--- src/rtl/misr_step.sv ---
// ============================================================================
//  Module      : misr_step
//  Description : Combinational MISR update: shift left, conditional feedback
//                with POLY on the outgoing MSB, XOR in zero-extended data.
//  Revision    : 1.0 - initial release
// ============================================================================
`default_nettype none

module misr_step #(
  parameter int SIG_W = 64,
  parameter int DW    = 64
) (
  input  logic [SIG_W-1:0] acc,
  input  logic [DW-1:0]    tdata,
  input  logic [SIG_W-1:0] poly,
  output logic [SIG_W-1:0] acc_next
);

  // One signature step for a single input word
  always_comb begin
    acc_next = {acc[SIG_W-2:0], 1'b0} ^ (acc[SIG_W-1] ? poly : '0) ^ SIG_W'(tdata);
  end

endmodule

`default_nettype wire

--- config.mk ---
export PLATFORM = ihp-sg13g2
export DESIGN_NAME = misr_step
export DESIGN_NICKNAME = d
export VERILOG_FILES = /design/src/rtl/misr_step.sv
export SDC_FILE = /design/constraint.sdc
export NUM_CORES = 1
export LEC_CHECK = 0
export BUFFER_PORTS_ARGS = -buffer_cell sg13g2_buf_2
export CAP_MARGIN = 20
export CORE_MARGIN = 20
export CORE_UTILIZATION = 30
export DETAILED_ROUTE_END_ITERATION = 6
export PLACE_DENSITY = 0.78
export RECOVER_POWER = 50
export SETUP_SLACK_MARGIN = 0.4
export SLEW_MARGIN = 30
export SYNTH_ARGS = -nofsm -noshare
export SYNTH_HDL_FRONTEND = slang
export SYNTH_SLANG_ARGS = --single-unit
--- constraint.sdc ---
create_clock -name vclk -period 0.8
set_input_delay 0.16 -clock vclk [all_inputs]
set_output_delay 0.16 -clock vclk [all_outputs]
set_load 0.02 [all_outputs]
# After elaboration in Yosys (flattened, before gate mapping)
# Index checks and enable logic that the tools add are counted.
# word_totals
regBits	0
in_bits	192
output_inout_bits	64
elab_cells	3
# op_classes
muxes	1
n_bitwise	2
# ops
op	n
$xor A64 B64 Y64	2
$mux W64	1

# Longest topological paths before layout
# Gate-level depths: netlist of run 1.
# depth
depth_word	3
ltp_mapped	4
depth_no_buf	2

# Worst setup path after synthesis of run 1
# No wires, ideal clock.
# synth_path
path_kind	input port to output port
start	input port acc[63]
end	output port acc_next[10]
arrival_time_ns	0.513
required_ns	0.640
setup_slack_ns	0.127
cell_stages	4
n_path_buf	2
path_cell_list	buf_16 -> buf_16 -> nand2_2 -> xnor2_1
# synth_via
elab_chain_cells	3
# synth_lines
item	line	text
from (decl)	13	input logic [SIG_W-1:0] acc,
$mux W64	21	acc_next = {acc[SIG_W-2:0], 1'b0} ^ (acc[SIG_W-1] ? poly : '0) ^ SIG_W'(tdata);
$xor A64 B64 Y64 (2 in a row)	21	
to (decl)	16	output logic [SIG_W-1:0] acc_next
# Every way passes these cells.

# Final worst setup path of run 1
# layout_path
start	input port acc[63]
end	output port acc_next[35]
# Same word-level chain as after synthesis.

==> flow_metrics.py, run 1 <==
metrics = {
    "hold_path": {
        "hold_end": "acc_next[55]",
        "hold-path-cell-count": 4,
        "hp-start": "poly[55]",
        "hp-class": "primary input to output port",
    },
    "final_layout": {
        "final_common_cell": "buf_2",
        "drive_above_1_share": 0.699,
        "multi_input_area_mm2": 0.00253,
        "nNetsFinal": 656,
        "areaGrowthSynthToFinish_pct": 95.1,
        "num-clock-buffers": 0,
        "fill_cells": 498,
        "seq_cells": 0,
        "mostFrequentLayoutCells": "buf_2 (238), xnor2_1 (64), xor2_1 (63), nand2_2 (62), buf_8 (12)",
        "stdcell_area_mm2": 0.00555,
        "diodes": 0,
        "regArea_um2": 0,
    },
    "grt": {
        "grt-ovfl-total": 0,
        "grt_pass1_vias": 2234,
        "grt_pass1_wl_um": 17500,
        "grt_use_total": 0.0850,
        "antenna_found_initial": 0,
        "grt_max_degree": 9,
    },
    "sta": {
        "final-max-slew-violation-count": 0,
        "rsz0062_at_grt": "true",
        "min_period_ns": 0.809,
        "min_period_over_period": 1.01,
        "fmax_mhz": 1240,
        "slew_headroom": 0.949,
        "hold_viol": 0,
        "tightest_slew_ns": 0.129,
        "worst_slack_ns": -0.00860,
        "setup_viol": 1,
        "drv_fanout": 0,
    },
    "logic_synthesis": {
        "netlist_top_cells_area": "xnor2_1 (33%), xor2_1 (32%), nand2_2 (23%)",
        "synth_area_mm2": 0.00284,
        "synthDistinctLibCells": 5,
        "yosysWarnings": 0,
        "yosysTopAreaCell": "xnor2_1",
        "synth_nets": 390,
        "netlist_instances": 198,
        "synth_seq_area_share": 0,
        "synth_top_area_share": 0.327,
        "synth.avg_cell_area_um2": 14.4,
    },
    "critical_path": {
        "slowest_delay_ns": 0.12,
        "worstSetupStartpointType": "primary input",
        "worstPathArrival_ns": 0.65,
        "crit_top_cell": "buf_2",
        "crit_chain": "buf_16 -> buf_2 -> nand2_2 -> xnor2_1 -> buf_2",
        "cp_max_fo": 6,
        "cp-end-kind": "output port",
        "required_ns": 0.64,
        "crit_type": "primary input to output port",
        "slowest_stage": "buf_2",
    },
    "pwr": {
        "pwr-share-seq": 0,
        "switchingPower_uw": 814,
        "power_leader": "combinational cells",
        "combPwrFrac": 1.000,
        "switching_share": 0.475,
        "p_per_area_mw_per_mm2": 309,
        "internal_power_uw": 899,
        "pg_seq_uw": 0,
        "total_power_uw": 1710,
        "ir_worst_vdd_uv": 5500,
        "p_leak_uw": 0.286,
        "p_comb_uw": 1710,
    },
    "route": {
        "first_pass_iters": 4,
        "wl_per_cell_um": 27.9,
        "vias_per_cell": 4.31,
        "drt-total-wl_um": 12900,
        "drtIter0Drc": 63,
        "ant_nets": 0,
        "vias": 1992,
        "drc": 0,
    },
    "place": {
        "hpwlAfterDp_um": 11600,
        "place_area_mm2": 0.00514,
        "io_buffers": 256,
        "gp_congestion": 0.652,
    },
    "floorplanning": {
        "ios": 256,
        "taps": 0,
        "die_h_um": 137,
        "die_area_mm2": 0.0189,
        "die_w_um": 137,
        "std_cell_rows": 25,
        "start_util": 0.310,
        "fp.coreArea_mm2": 0.00916,
    },
    "flow_run": {
        "max-cap-violations": 0,
    },
    "run_status": {
        "violations": "setup timing",
        "status": "finished with violations",
    },
}
kinds of logic after synthesis:
kind of cell,count (synthesis),share of synthesized area
XOR/XNOR,127,0.648
buffers and inverters,7,0.112
AND/OR/NAND/NOR,64,0.240
cell type report:
type,instances,share of cell area
multi-input cells,191,0.457
repair buffers,271,0.543
Yosys cell counts:
cell type  instances
buf_16             7
nand2_1            4
nand2_2           60
xnor2_1           64
xor2_1            63
routing by layer:
metal | routed length [um] | up-vias | part of all wire | GRT usage
Metal1 | - | 1116 | - | -
Metal2 | 6700 | 856 | 0.52 | 0.199
Metal3 | 5970 | 20 | 0.46 | 0.147
Metal4 | 204 | 0 | 0.016 | 0
Metal5 | 0 | - | 0 | 0
repair_timing:
action	in CTS	in global routing
endpoints found under the setup margin	64	64
setup buffers	0	0
hold buffers	0	0
resized for setup	13	17
pin swaps	1	12
worst max path at each step:
| stage | from | endpoint | slack, ns | depth (start not counted) |
|---|---|---|---|---|
| 4_1_cts | acc[63] | acc_next[51] | 0.01 | 6 |
| 3_3_place_gp | acc[63] | acc_next[38] | -0.06 | 5 |
| 3_5_place_dp | acc[63] | acc_next[37] | -0.10 | 5 |
| 6_report | acc[63] | acc_next[35] | -0.009 | 5 |
| 2_1_floorplan | acc[63] | acc_next[10] | 0.13 | 4 |
| 5_1_grt | acc[63] | acc_next[35] | -0.02 | 5 |
power groups by stage:
stage	combinational [uW]	clock, uW	sequential [uW]
floorplan	842	0	0
global placement	1590	0	0
detailed placement	1620	0	0
CTS	1670	0	0
global route	1820	0	0
stage by stage:
| stage | TNS, ns | setup WS, ns | cells | hold WS, ns | utilization |
|---|---|---|---|---|---|
| after floorplan | 0 | 0.127 | 198 | 0.441 | - |
| after global placement | -2.66 | -0.0638 | 462 | 0.531 | 0.561 |
| after detailed placement | -3.41 | -0.102 | 462 | 0.537 | 0.561 |
| after CTS | 0 | 0.0105 | 462 | 0.537 | 0.581 |
| after global routing | -0.180 | -0.0176 | 462 | 0.573 | 0.605 |
| final | -0.00860 | -0.00860 | 462 | 0.562 | 0.605 |
critical path: cells and delay by family:
kind / cells / cell delay (ns)
buffers and inverters: 3 / 0.30
xor gates and xnor gates: 1 / 0.11
and+or+nand+nor: 1 / 0.08
No activity file was read; power rests on OpenSTA's default activity.
==> run 2: changes to the inputs <==
--- a/config.mk
+++ b/config.mk
@@ -17,3 +17,4 @@
 export SYNTH_ARGS = -nofsm -noshare
 export SYNTH_HDL_FRONTEND = slang
 export SYNTH_SLANG_ARGS = --single-unit
+export TNS_END_PERCENT = 10
==> constraint.sdc (replaced) <==
create_clock -name vclk -period 0.8
set_input_delay 0 -clock vclk [all_inputs]
set_output_delay 0 -clock vclk [all_outputs]
set_load 0.02 [all_outputs]
==> flow_metrics.py, run 2 (synthesized netlist as in run 1, its figures left out) <==
metrics = {
    "critical_path": {
        "slowest_delay_ns": 0.19,
        "slowest_stage": "buf_1",
        "crit_type": "primary input to output port",
        "crit_chain": "buf_16 -> buf_1 -> nand2_1 -> xnor2_1 -> buf_2",
        "cp-end-kind": "output port",
        "worstPathArrival_ns": 0.57,
        "required_ns": 0.80,
        "cp_max_fo": 8,
        "crit_family": "buffers and inverters",
        "worstSetupStartpointType": "primary input",
        "cp_num_buf_inv": 3,
    },
    "sta": {
        "slew_headroom": 0.920,
        "fmax_mhz": 1750,
        "tns_ns": 0,
        "rsz0062_at_grt": "true",
        "tightest_slew_ns": 0.202,
        "hold_ws_ns": 0.235,
        "final-max-slew-violation-count": 0,
        "min_period_over_period": 0.715,
        "min_period_ns": 0.572,
        "hold_viol": 0,
        "setup_viol": 0,
        "drv_fanout": 0,
    },
    "floorplanning": {
        "fp.coreArea_mm2": 0.00916,
        "ios": 256,
        "start_util": 0.310,
        "taps": 0,
        "die_h_um": 137,
        "die_area_mm2": 0.0189,
        "die_w_um": 137,
        "std_cell_rows": 25,
    },
    "route": {
        "wl_per_cell_um": 26.6,
        "vias_per_cell": 4.28,
        "drtIter0Drc": 57,
        "drc": 0,
        "drt-total-wl_um": 12200,
        "vias": 1968,
        "ant_nets": 0,
        "first_pass_iters": 4,
    },
    "place": {
        "io_buffers": 256,
        "numPlacedInstances": 457,
        "gp_congestion": 0.657,
        "hpwlAfterDp_um": 11500,
    },
    "grt": {
        "grt-ovfl-total": 0,
        "grt_pass1_vias": 2174,
        "grt_pass1_wl_um": 17300,
        "antenna_found_initial": 0,
        "grt_use_total": 0.0839,
        "grt_max_degree": 9,
    },
    "pwr": {
        "ir_worst_vdd_uv": 2850,
        "combPwrFrac": 1.000,
        "switchingPower_uw": 788,
        "p_leak_uw": 0.293,
        "switching_share": 0.494,
        "pwr-share-seq": 0,
        "pg_seq_uw": 0,
        "p_comb_uw": 1590,
        "p_per_area_mw_per_mm2": 308,
        "power_leader": "combinational cells",
        "internal_power_uw": 807,
    },
    "final_layout": {
        "fill_cells": 545,
        "regArea_um2": 0,
        "final_common_cell": "buf_2",
        "diodes": 0,
        "seq_cells": 0,
        "mostFrequentLayoutCells": "buf_2 (233), xnor2_1 (64), xor2_1 (63), nand2_2 (54), buf_1 (27)",
        "drive_above_1_share": 0.643,
        "finish.utilization": 0.565,
        "num-clock-buffers": 0,
        "nNetsFinal": 654,
        "areaGrowthSynthToFinish_pct": 82.1,
        "layoutNonFillerInstCount": 460,
    },
    "flow_run": {
        "max-cap-violations": 0,
    },
    "hold_path": {
        "hp-class": "primary input to output port",
    },
    "run_status": {
        "status": "completed",
    },
}
run 2: cell count changes in the layout (fill, tap and decap cells not counted), sizes merged:
| cell | delta |
|---|---|
| buf | -2 |
run 2: routing by layer:
| layer | routed length, um | share of wire | GRT usage |
|---|---|---|---|
| Metal5 | 0 | 0 | 0 |
| Metal4 | 104 | 0.0085 | 0 |
| Metal3 | 5670 | 0.46 | 0.141 |
| Metal2 | 6450 | 0.53 | 0.202 |
run 2: area by class of cell:
cell class / instances / area, um2 / area share
Timing Repair Buffer: 269 / 2670 / 0.516
Multi-Input combinational cell: 191 / 2500 / 0.484
run 2: path summary, 6_finish.rpt:
check / startpoint / to / slack (ns) / cells past startpoint
setup / recovery: acc[63] / acc_next[22] / 0.23 / 5
hold / removal: tdata[0] / acc_next[0] / 0.23 / 3
run 2: power by group through the flow:
stage	clock, uW	combinational, uW	sequential [uW]
global placement	0	1550	0
detailed placement	0	1570	0
CTS	0	1650	0
floorplan	0	842	0
global route	0	1700	0
run 2: stage by stage:
| stage | worst slack, ns | power (uW) | cell area, um2 |
|---|---|---|---|
| 2_1_floorplan | 0.447 | 842 | 2840 |
| 3_3_place_gp | 0.0959 | 1550 | 4970 |
| 3_5_place_dp | 0.0731 | 1570 | 4970 |
| 4_1_cts | 0.319 | 1650 | 5240 |
| 5_1_grt | 0.179 | 1700 | 5180 |
| 6_report | 0.228 | 1590 | 5180 |
run 2: timing repair:
action,4_1_cts,5_1_grt
hold buffers,0,0
setup endpoints to repair,63,64
setup buffers,3,0
gates resized for setup,23,1
hold endpoints to repair,0,0
cloned,0,0
==> run 3: changes to the inputs <==
--- a/config.mk
+++ b/config.mk
@@ -5,12 +5,13 @@
 export SDC_FILE = /design/constraint.sdc
 export NUM_CORES = 1
 export LEC_CHECK = 0
+export ABC_AREA = 1
 export BUFFER_PORTS_ARGS = -buffer_cell sg13g2_buf_2
 export CAP_MARGIN = 20
 export CORE_MARGIN = 20
 export CORE_UTILIZATION = 30
 export DETAILED_ROUTE_END_ITERATION = 6
-export PLACE_DENSITY = 0.78
+export PLACE_DENSITY = 0.64
 export RECOVER_POWER = 50
 export SETUP_SLACK_MARGIN = 0.4
 export SLEW_MARGIN = 30
==> flow_metrics.py, run 3 <==
metrics = {
    "sta": {
        "tightest_slew_ns": 0.124,
        "hold_viol": 0,
        "tns_ns": 0,
        "drv_fanout": 0,
        "final-max-slew-violation-count": 0,
        "setup_viol": 0,
        "rsz0062_at_grt": "true",
        "min_period_over_period": 0.643,
        "hold_ws_ns": 0.234,
        "fmax_mhz": 1940,
        "min_period_ns": 0.514,
        "slew_headroom": 0.951,
    },
    "floorplanning": {
        "die_area_mm2": 0.0291,
        "die_h_um": 171,
        "std_cell_rows": 33,
        "fp.coreArea_mm2": 0.0162,
        "ios": 256,
        "die_w_um": 171,
        "start_util": 0.316,
        "taps": 0,
    },
    "route": {
        "wl_metal3_um": 7910,
        "vias": 3705,
        "wl_per_cell_um": 19.3,
        "ant_nets": 0,
        "metal2_length_um": 8260,
        "drtIter0Drc": 117,
        "dr.max_layer_used": "Metal4",
        "first_pass_iters": 4,
        "drc": 0,
        "wl_metal4_um": 65,
        "drt-total-wl_um": 16200,
        "vias_per_cell": 4.41,
    },
    "grt": {
        "grt_max_degree": 9,
        "antenna_found_initial": 0,
        "grt_pass1_wl_um": 24100,
        "grt_use_total": 0.0717,
        "grt-ovfl-total": 0,
        "grt_pass1_vias": 3797,
    },
    "logic_synthesis": {
        "synth_seq_area_share": 0,
        "netlist_instances": 576,
        "synth_top_area_share": 0.275,
        "netlist_top_cells_count": "nand2_1 (194), inv_1 (126), xnor2_1 (64)",
        "yosysTopAreaCell": "nand2_1",
        "yosysWarnings": 0,
        "netlist_top_cells_area": "nand2_1 (27%), xnor2_1 (18%), inv_1 (13%)",
        "synth_area_mm2": 0.00513,
        "synth_nets": 768,
        "synthDistinctLibCells": 7,
        "synth.avg_cell_area_um2": 8.90,
        "synth.most_common_cell": "nand2_1",
    },
    "final_layout": {
        "final_common_cell": "buf_2",
        "diodes": 0,
        "areaGrowthSynthToFinish_pct": 49.6,
        "num-clock-buffers": 0,
        "stdcell_area_mm2": 0.00767,
        "regArea_um2": 0,
        "finish.utilization": 0.473,
        "drive_above_1_share": 0.358,
        "mostFrequentLayoutCells": "buf_2 (223), nand2_1 (191), inv_1 (126), xnor2_1 (64)",
        "fill_cells": 1130,
        "nNetsFinal": 1034,
        "seq_cells": 0,
    },
    "critical_path": {
        "crit_type": "primary input to output port",
        "cp_max_fo": 6,
        "slowest_delay_ns": 0.12,
        "worstSetupStartpointType": "primary input",
        "crit_chain": "buf_16 -> buf_2 -> buf_16 -> nand2_2 -> nand3_1 -> nand2_1 -> buf_2",
        "slowest_stage": "buf_2",
        "required_ns": 0.80,
        "cp_num_buf_inv": 4,
        "cp-end-kind": "output port",
        "crit_family": "buffers and inverters",
        "worstPathArrival_ns": 0.51,
    },
    "pwr": {
        "pg_seq_uw": 0,
        "p_per_area_mw_per_mm2": 223,
        "combPwrFrac": 1.000,
        "pwr-share-seq": 0,
        "ir_worst_vdd_uv": 5520,
        "internal_power_uw": 861,
        "power_leader": "combinational cells",
        "p_leak_uw": 0.571,
        "switchingPower_uw": 848,
        "p_comb_uw": 1710,
        "switching_share": 0.496,
    },
    "place": {
        "place_area_mm2": 0.00727,
        "io_buffers": 256,
        "hpwlAfterDp_um": 15200,
        "gp_congestion": 0.622,
    },
    "clocking": {
        "cts_hold_buf": 0,
    },
    "flow_run": {
        "max-cap-violations": 0,
    },
    "run_status": {
        "status": "completed",
    },
    "hold_path": {
        "hp-class": "primary input to output port",
    },
}
[run 3: cell families after synthesis]
kind of cell           after synthesis  synth area share
XOR/XNOR                            64             0.181
buffers and inverters              133             0.196
AND/OR/NAND/NOR                    379             0.623
[run 3: layout make-up]
class | count | area [um2] | share of cell area
inverters | 126 | 686 | 0.0894
multi-input cells | 443 | 4130 | 0.539
repair buffers | 271 | 2850 | 0.372
[run 3: worst paths after layout]
check / from / to / cells past startpoint
worst max-delay path: acc[63] / acc_next[32] / 7
worst min-delay path: tdata[0] / acc_next[0] / 3
[run 3: metrics by stage]
stage                     setup WS, ns  std cells  total power (uW)
final                            0.286        840              1710
after global routing             0.242        840              1870
after CTS                        0.303        839              1700
after detailed placement         0.157        837              1610
after global placement           0.167        837              1600
after floorplan                  0.431        576               888
[run 3: layer usage]
layer,global-route usage,up-vias
Metal5,0,-
Metal4,0,0
Metal3,0.128,18
Metal2,0.163,1485
Metal1,-,2202
[run 3: what timing repair did]
item                       CTS  global route
setup endpoints to repair   64            64
pin swaps                    9             6
gates resized for setup     30            12
cloned                       0             0
setup buffers                2             1
[run 3: power by group through the flow]
stage / clock, uW / combinational, uW / sequential, uW
3_3_place_gp: 0 / 1600 / 0
2_1_floorplan: 0 / 888 / 0
3_5_place_dp: 0 / 1610 / 0
5_1_grt: 0 / 1870 / 0
4_1_cts: 0 / 1700 / 0
